[src/rtl/uart_tx_fifo_if.sv]
// rtl/uart_tx_fifo_if.sv - CPU write-path bundle for the UART transmit FIFO
interface uart_tx_fifo_if #(
    parameter int FIFO_ADDR_WIDTH = 2
) ();
    logic                       write_enable;
    logic [7:0]                 write_data;
    logic                       full;
    logic [FIFO_ADDR_WIDTH:0]   count;
    logic                       overflow;

    modport master (
        output write_enable,
        output write_data,
        input  full,
        input  count,
        input  overflow
    );

    modport slave (
        input  write_enable,
        input  write_data,
        output full,
        output count,
        output overflow
    );
endinterface

[src/rtl/uart_tx_fifo.sv]
// rtl/uart_tx_fifo.sv - byte FIFO feeding an 8N1 UART serialiser on a fixed clock divider
module uart_tx_fifo #(
    parameter int CLOCKS_PER_BIT  = 69,
    parameter int FIFO_ADDR_WIDTH = 2
) (
    input  logic               clock_input,
    input  logic               reset,
    uart_tx_fifo_if.slave      wr,
    output logic               busy,
    output logic               tx
);
    localparam int DEPTH = 1 << FIFO_ADDR_WIDTH;
    localparam logic [15:0] BAUD_LAST = 16'(CLOCKS_PER_BIT - 1);
    localparam logic [FIFO_ADDR_WIDTH:0] DEPTH_CNT = (FIFO_ADDR_WIDTH + 1)'(DEPTH);
    localparam logic [FIFO_ADDR_WIDTH:0] CNT_ONE = (FIFO_ADDR_WIDTH + 1)'(1);
    localparam logic [FIFO_ADDR_WIDTH-1:0] PTR_ONE = FIFO_ADDR_WIDTH'(1);

    localparam logic [1:0] S_IDLE  = 2'd0;
    localparam logic [1:0] S_START = 2'd1;
    localparam logic [1:0] S_DATA  = 2'd2;
    localparam logic [1:0] S_STOP  = 2'd3;

    logic [1:0]                 state_q, state_d;
    logic [15:0]                baud_q, baud_d;
    logic [2:0]                 bit_idx_q, bit_idx_d;
    logic [7:0]                 shift_q, shift_d;
    logic                       tx_q, tx_d;
    logic [FIFO_ADDR_WIDTH-1:0] wr_ptr_q, wr_ptr_d;
    logic [FIFO_ADDR_WIDTH-1:0] rd_ptr_q, rd_ptr_d;
    logic [FIFO_ADDR_WIDTH:0]   count_q, count_d;
    logic                       overflow_q, overflow_d;
    logic [7:0]                 mem_q [DEPTH];

    logic full_w;
    logic push;
    logic pop;
    logic baud_end;
    logic has_data;

    assign full_w   = (count_q == DEPTH_CNT);
    assign push     = wr.write_enable && !full_w;
    assign baud_end = (baud_q == BAUD_LAST);
    assign has_data = (count_q != '0);

    assign wr.full     = full_w;
    assign wr.count    = count_q;
    assign wr.overflow = overflow_q;
    assign busy        = (state_q != S_IDLE) || has_data;
    assign tx          = tx_q;

    // tx_d is always the line level for the cycle after this edge, so tx comes straight off a flop
    always_comb begin
        state_d   = state_q;
        baud_d    = baud_end ? 16'd0 : baud_q + 16'd1;
        bit_idx_d = bit_idx_q;
        tx_d      = tx_q;
        pop       = 1'b0;

        unique case (state_q)
            S_IDLE: begin
                baud_d = 16'd0;
                tx_d   = 1'b1;
                if (has_data) begin
                    pop     = 1'b1;
                    state_d = S_START;
                    tx_d    = 1'b0;
                end
            end
            S_START: begin
                if (baud_end) begin
                    state_d   = S_DATA;
                    bit_idx_d = 3'd0;
                    tx_d      = shift_q[0];
                end
            end
            S_DATA: begin
                if (baud_end) begin
                    if (bit_idx_q == 3'd7) begin
                        state_d = S_STOP;
                        tx_d    = 1'b1;
                    end else begin
                        bit_idx_d = bit_idx_q + 3'd1;
                        tx_d      = shift_q[bit_idx_q + 3'd1];
                    end
                end
            end
            S_STOP: begin
                if (baud_end) begin
                    if (has_data) begin
                        pop     = 1'b1;
                        state_d = S_START;
                        tx_d    = 1'b0;
                    end else begin
                        state_d = S_IDLE;
                        tx_d    = 1'b1;
                    end
                end
            end
            default: begin
                state_d = S_IDLE;
                tx_d    = 1'b1;
            end
        endcase
    end

    always_comb begin
        shift_d    = shift_q;
        wr_ptr_d   = wr_ptr_q;
        rd_ptr_d   = rd_ptr_q;
        count_d    = count_q;
        overflow_d = wr.write_enable && full_w;

        if (push) begin
            wr_ptr_d = wr_ptr_q + PTR_ONE;
        end
        // the shift register is loaded only here, so later pushes never touch the byte on the line
        if (pop) begin
            shift_d  = mem_q[rd_ptr_q];
            rd_ptr_d = rd_ptr_q + PTR_ONE;
        end

        unique case ({push, pop})
            2'b10:   count_d = count_q + CNT_ONE;
            2'b01:   count_d = count_q - CNT_ONE;
            default: count_d = count_q;
        endcase
    end

    always_ff @(posedge clock_input) begin
        if (reset) begin
            state_q    <= S_IDLE;
            baud_q     <= 16'd0;
            bit_idx_q  <= 3'd0;
            shift_q    <= 8'd0;
            tx_q       <= 1'b1;
            wr_ptr_q   <= '0;
            rd_ptr_q   <= '0;
            count_q    <= '0;
            overflow_q <= 1'b0;
        end else begin
            state_q    <= state_d;
            baud_q     <= baud_d;
            bit_idx_q  <= bit_idx_d;
            shift_q    <= shift_d;
            tx_q       <= tx_d;
            wr_ptr_q   <= wr_ptr_d;
            rd_ptr_q   <= rd_ptr_d;
            count_q    <= count_d;
            overflow_q <= overflow_d;
        end
    end

    always_ff @(posedge clock_input) begin
        if (!reset && push) begin
            mem_q[wr_ptr_q] <= wr.write_data;
        end
    end
endmodule

[src/flat_wrapper.sv]
// flat-port wrapper written by rule: the top's interface ports become plain ports
module uart_tx_fifo_flat 
#(
    parameter int CLOCKS_PER_BIT  = 69,
    parameter int FIFO_ADDR_WIDTH = 2
)
  (clock_input, reset, busy, tx, wr_write_enable, wr_write_data, wr_full, wr_count, wr_overflow);
  uart_tx_fifo_if #(.FIFO_ADDR_WIDTH(FIFO_ADDR_WIDTH)) wr_i ();
  input  logic clock_input;
  input  logic reset;
  output logic busy;
  output logic tx;
  input wire logic [$bits(wr_i.write_enable)-1:0] wr_write_enable;
  input wire logic [$bits(wr_i.write_data)-1:0] wr_write_data;
  output wire logic [$bits(wr_i.full)-1:0] wr_full;
  output wire logic [$bits(wr_i.count)-1:0] wr_count;
  output wire logic [$bits(wr_i.overflow)-1:0] wr_overflow;
  assign wr_i.write_enable = wr_write_enable;
  assign wr_i.write_data = wr_write_data;
  assign wr_full = wr_i.full;
  assign wr_count = wr_i.count;
  assign wr_overflow = wr_i.overflow;
  uart_tx_fifo #(.CLOCKS_PER_BIT(CLOCKS_PER_BIT), .FIFO_ADDR_WIDTH(FIFO_ADDR_WIDTH)) u_core (.clock_input(clock_input), .reset(reset), .wr(wr_i), .busy(busy), .tx(tx));
endmodule
[config.mk]
export PLATFORM = asap7
export DESIGN_NAME = uart_tx_fifo_flat
export DESIGN_NICKNAME = d
export VERILOG_FILES = /design/src/rtl/uart_tx_fifo_if.sv /design/src/rtl/uart_tx_fifo.sv /design/src/flat_wrapper.sv
export SDC_FILE = /design/constraint.sdc
export NUM_CORES = 1
export LEC_CHECK = 0
export BUFFER_PORTS_ARGS = -buffer_cell BUFx2_ASAP7_75t_R
export CAP_MARGIN = 20
export CORE_ASPECT_RATIO = 0.75
export CORE_MARGIN = 1
export CORE_UTILIZATION = 58
export CORNER = WC
export DETAILED_ROUTE_END_ITERATION = 12
export GPL_ROUTABILITY_DRIVEN = 0
export GPL_TIMING_DRIVEN = 0
export PLACE_DENSITY = 0.81
export SYNTH_ARGS = -nofsm -noshare
export SYNTH_HDL_FRONTEND = slang
export SYNTH_SLANG_ARGS = --single-unit
[constraint.sdc]
# times in ps, capacitances in fF
create_clock -name clock_input -period 540 [get_ports clock_input]
set_clock_uncertainty 15 [all_clocks]
set_input_delay 54 -clock clock_input [delete_from_list [all_inputs] [get_ports clock_input]]
set_output_delay 54 -clock clock_input [all_outputs]
set_load 5 [all_outputs]
# ---- Word level (Yosys, flattened, before mapping)
# Memories as Yosys holds them, arrays and structs flattened. A register that Yosys moved wholly into a read port is not among the register bits.
# Cells that the tools add are included.
dict set report word_totals {
  reg_bits 30
  ramBits 32
  in_bits 11
  output_inout_bits 7
  word_cells 70
  n_memories 1
}
# name depth word_bits read_ports rd_clocked_by_memory_dff write_ports line
set mem_list {}
lappend mem_list {u_core.mem_q 4 8 1 1 1 uart_tx_fifo.sv:32} ;# logic [7:0] mem_q [DEPTH];
dict set report classes {
  add_sub_neg 6
  magnitude_cmp 1
  eq_ne 14
  mux 25
  reduce_logical 15
}
# op n
set op_table {}
lappend op_table {{adder 16 x 1 -> 16 bit (second input constant)} 1}
lappend op_table {{== test 16 x 7 -> 1 bit (second input constant)} 1}
lappend op_table {{case mux 3 bit (2 select lines)} 2}
lappend op_table {{2-to-1 mux 1 bit} 11}
lappend op_table {{2-to-1 mux 2 bit} 5}
lappend op_table {{inequality test 2 x 1 -> 1 bit (second input constant)} 5}
lappend op_table {{2-to-1 mux 3 bit} 3}
lappend op_table {{case mux 2 bit (4 select lines)} 1}
lappend op_table {{adder 3 x 1 -> 3 bit (second input constant)} 2}
lappend op_table {{== test 2 bit (second input constant)} 3}
lappend op_table {{== test 3 bit (second input constant)} 2}
lappend op_table {{nonzero test 2 bit} 3}
lappend op_table {{AND reduction 5 bit} 1}
lappend op_table {{adder 2 x 1 -> 2 bit (second input constant)} 2}
lappend op_table {{== test 2 x 1 -> 1 bit (second input constant)} 2}
lappend op_table {{< comparator 3 x 4 -> 1 bit (second input constant)} 1}
lappend op_table {{case mux 1 bit (4 select lines)} 1}
lappend op_table {{AND reduction 4 bit} 1}
lappend op_table {{binary-select mux 1 bit (select 3 bit)} 1}
lappend op_table {{logical AND 1 bit} 3}
lappend op_table {{AND reduction 3 bit} 1}
lappend op_table {{nonzero test 3 bit} 1}
lappend op_table {{OR reduction 3 bit} 1}
lappend op_table {{subtractor 3 x 1 -> 3 bit (second input constant)} 1}
lappend op_table {{other kinds (5)} 6}

# ---- Longest topological paths before layout
dict set report logic_depth {
  depth_word 6
  depth_mapped 9
}

==> flow_summary_export.csv <==
group,metric,value,unit
yosys,synth-seq-area-share,41.8,%
critical_path,worstPathArrival,586,ps
critical_path,slowest_stage,"DFFHQNx1",
critical_path,critPathKind,"flop to flop",
grt,grt-ovfl-total,0,
clock_network,clock_sinks,70,
place,port_buffers,17,
drt,wl_per_cell,1.68,um
pwr,leakagePower,669,nW
die,die_h,9.95,um
sta,report.final.slew_viol_count,0,
grt,grt_max_degree,13,
grt,track_usage,8.59,%
sta,fin_crit_sh,97.0,%
die,row_count,29,
finish,nets,452,
critical_path,r2r-start,"u_core.baud_q[0]",
drt,vias,3440,
drt,drt_iter0_markers,62,
sta,maxSlewHeadroom,60.4,%
clock_network,clock-root-buffer,"BUFx2",
outcome,status,"complete, no violations",
finish,multi_input_area,25.2,um2
yosys,synth_flop_cell,"DFFHQNx1",
yosys,synthDistinctLibCells,29,
clock_network,clock_path_buffers,2,
drt,drt-total-wl,847,um
finish,fill_cells,408,
clock_network,cts_resized,0,
die,initial_core_util,59.3,%
yosys,async_reset_ff_share,0,%
pwr,vdd_drop_max,3290,uV
yosys,syn_nets,398,
min_path,min_path_cells,4,
sta,tns,0,ps
sta,worst_slew_pin_slew,127,ps
clock_network,cts_tree,"done",
min_path,hold_class,"input port to flop",
yosys,yosys.area.top_type_share,41.8,%
sta,hold_violations,0,
die,ioPinCount,18,
yosys,yosys.cell_count.top_type,"DFFHQNx1",
pwr,powerDensity,8370,nW/um2
place,hpwl,601,um
yosys,yosys_warnings,1,
min_path,min_from,"wr_write_data[0]",
grt,first_global_vias,3132,
clock_network,insertion_delay,97,ps
critical_path,reg2reg_depth,6,
sta,period_minus_slack,524,ps
critical_path,cpMostUsedCell,"OR4x1",
sta,timing.fmax,1910,MHz
drt,avgViaCountPerCell,6.84,
critical_path,r2r-end,"u_core.baud_q[15]",
yosys,syn-mean-instance-area,0.126,um2
min_path,min_to,"u_core.mem_q[1][0]",
yosys,ys_ff_latch,70,
finish,syn_to_final_growth,14.1,%
finish,seq_area,20.4,um2
critical_path,critPathLaunchType,"flop",
sta,finalSetupViolCount,0,
die,die_x,12.6,um
finish,diodes,0,
drt,final_antenna_net_count,0,
drt,first_pass_iters,4,
die,core-area,82.4,um2
pwr,total_power,0.000466,W
critical_path,crit_path_end_kind,"flop",
clock_network,postCtsSetupBuffers,0,
critical_path,slowest_delay,115,ps
sta,rsz0062_at_grt,"no",
run,cap_violations,0,
critical_path,cp_max_fo,7,
clock_network,cts_buffers,9,
clock_network,path_clk_slew,58,ps
yosys,synth_top_area_cell,"DFFHQNx1",
grt,grt_pass1_wl,1.40,mm
critical_path,r2r_setup_slack,16,ps
critical_path,critPathRequiredTime,602,ps
drt,drc,0,
critical_path,path_cells,"OR4x1 -> OR4x1 -> OR4x1 -> OR3x1 -> XNOR2x1 -> AND2x4",
die,dieArea,125,um2
yosys,synth_commonest_cells,"DFFHQNx1 (70), NAND2x1 (51), INVx1 (37)",
yosys,ys_top_cells_by_area,"DFFHQNx1 (42%), NAND2x1 (9.1%), AO21x1 (6.3%)",
clock_network,h-tree-depth,3,
yosys,synth_area,48.9,um2
yosys,netlist_instances,387,
finish,layout-drive-gt1-share,31.7,%
flip-flops by register name, summed over array words and instances (netlist names):
name,cells
u_core.wr.overflow,1
u_core.rd_ptr_q,2
u_core.baud_q,16
u_core.state_q,2
u_core.wr.count,3
u_core.bit_idx_q,3
u_core.wr_ptr_q,2
u_core.shift_q,8
u_core.mem_q,32
u_core.tx,1
critical path, delay by kind of cell, from the launching register on:
family,cells,cell delay (ps)
xor gates and xnor gates,1,23
DFF,1,115
and+or+nand+nor,5,349
worst max-delay path by stage:
stage / start / slack, ps / end
2_1_floorplan: u_core.baud_q[0] / 50 / u_core.baud_q[15]
3_3_place_gp: u_core.baud_q[0] / 31 / u_core.baud_q[15]
3_5_place_dp: u_core.baud_q[0] / 28 / u_core.baud_q[15]
4_1_cts: u_core.baud_q[0] / 15 / u_core.baud_q[15]
5_1_grt: u_core.baud_q[0] / 1 / u_core.baud_q[15]
6_report: u_core.baud_q[0] / 16 / u_core.baud_q[15]
power breakdown:
part	internal, W	switching, W	leakage, nW
clock	0.0000526	0.0000440	37.6
sequential	0.000176	0.0000234	200
combinational	0.0000899	0.0000800	431
total	0.000318	0.000147	669
per-stage QoR:
step	instance area (um2)	setup WS, ps	util (%)	cells	hold slack (ps)
6_report	55.7	16.3	67.6	503	23.1
5_1_grt	55.7	1.19	67.6	503	15.4
3_5_place_dp	51.8	28.1	62.8	462	69.1
4_1_cts	55.7	14.8	67.5	502	2.22
2_1_floorplan	48.9	49.8	-	387	30.3
3_3_place_gp	51.8	30.8	62.8	462	67.0
cells by family after synthesis:
family | synth area share, %
flops | 41.8
compound gates | 16.1
xor+xnor | 2.98
buf+inv | 6.65
simple gates | 32.5
final cells by class:
cell class / count / share of cell area [%]
timing repair buffer: 43 / 5.63
clock buffer: 13 / 3.32
inverter: 37 / 2.90
clock inverter: 2 / 0.340
tap: 58 / 3.04
sequential: 70 / 36.6
buffer: 22 / 2.93
multi-input combinational: 258 / 45.2
layer usage:
metal | part of all wire, % | wire length [um] | global-route usage, %
M7 | 0 | 0 | 0
M6 | 0 | 0 | 0
M5 | 2.0 | 17 | 2.34
M4 | 9.2 | 78 | 2.60
M3 | 46 | 392 | 16.0
M2 | 42 | 358 | 20.9
cell usage in the layout, fill, tap and decap left out, types with 4 or more instances in the layout:
cell type / n
OR4x1: 9
OR3x1: 16
OA211x2: 18
AND3x1: 34
OA21x2: 12
AND4x1: 7
NOR2x1: 29
AND2x2: 16
XNOR2x2: 5
DFFHQNx1: 70
BUFx2: 72
AO21x1: 35
AOI21x1: 4
OR2x2: 4
NAND2x1: 51
INVx1: 37
timing repair:
item | in CTS | in global routing
endpoints found under the setup margin | 0 | 0
hold endpoints to repair | 34 | 1
hold buffers | 25 | 1
(Power assumes the default switching activity.)
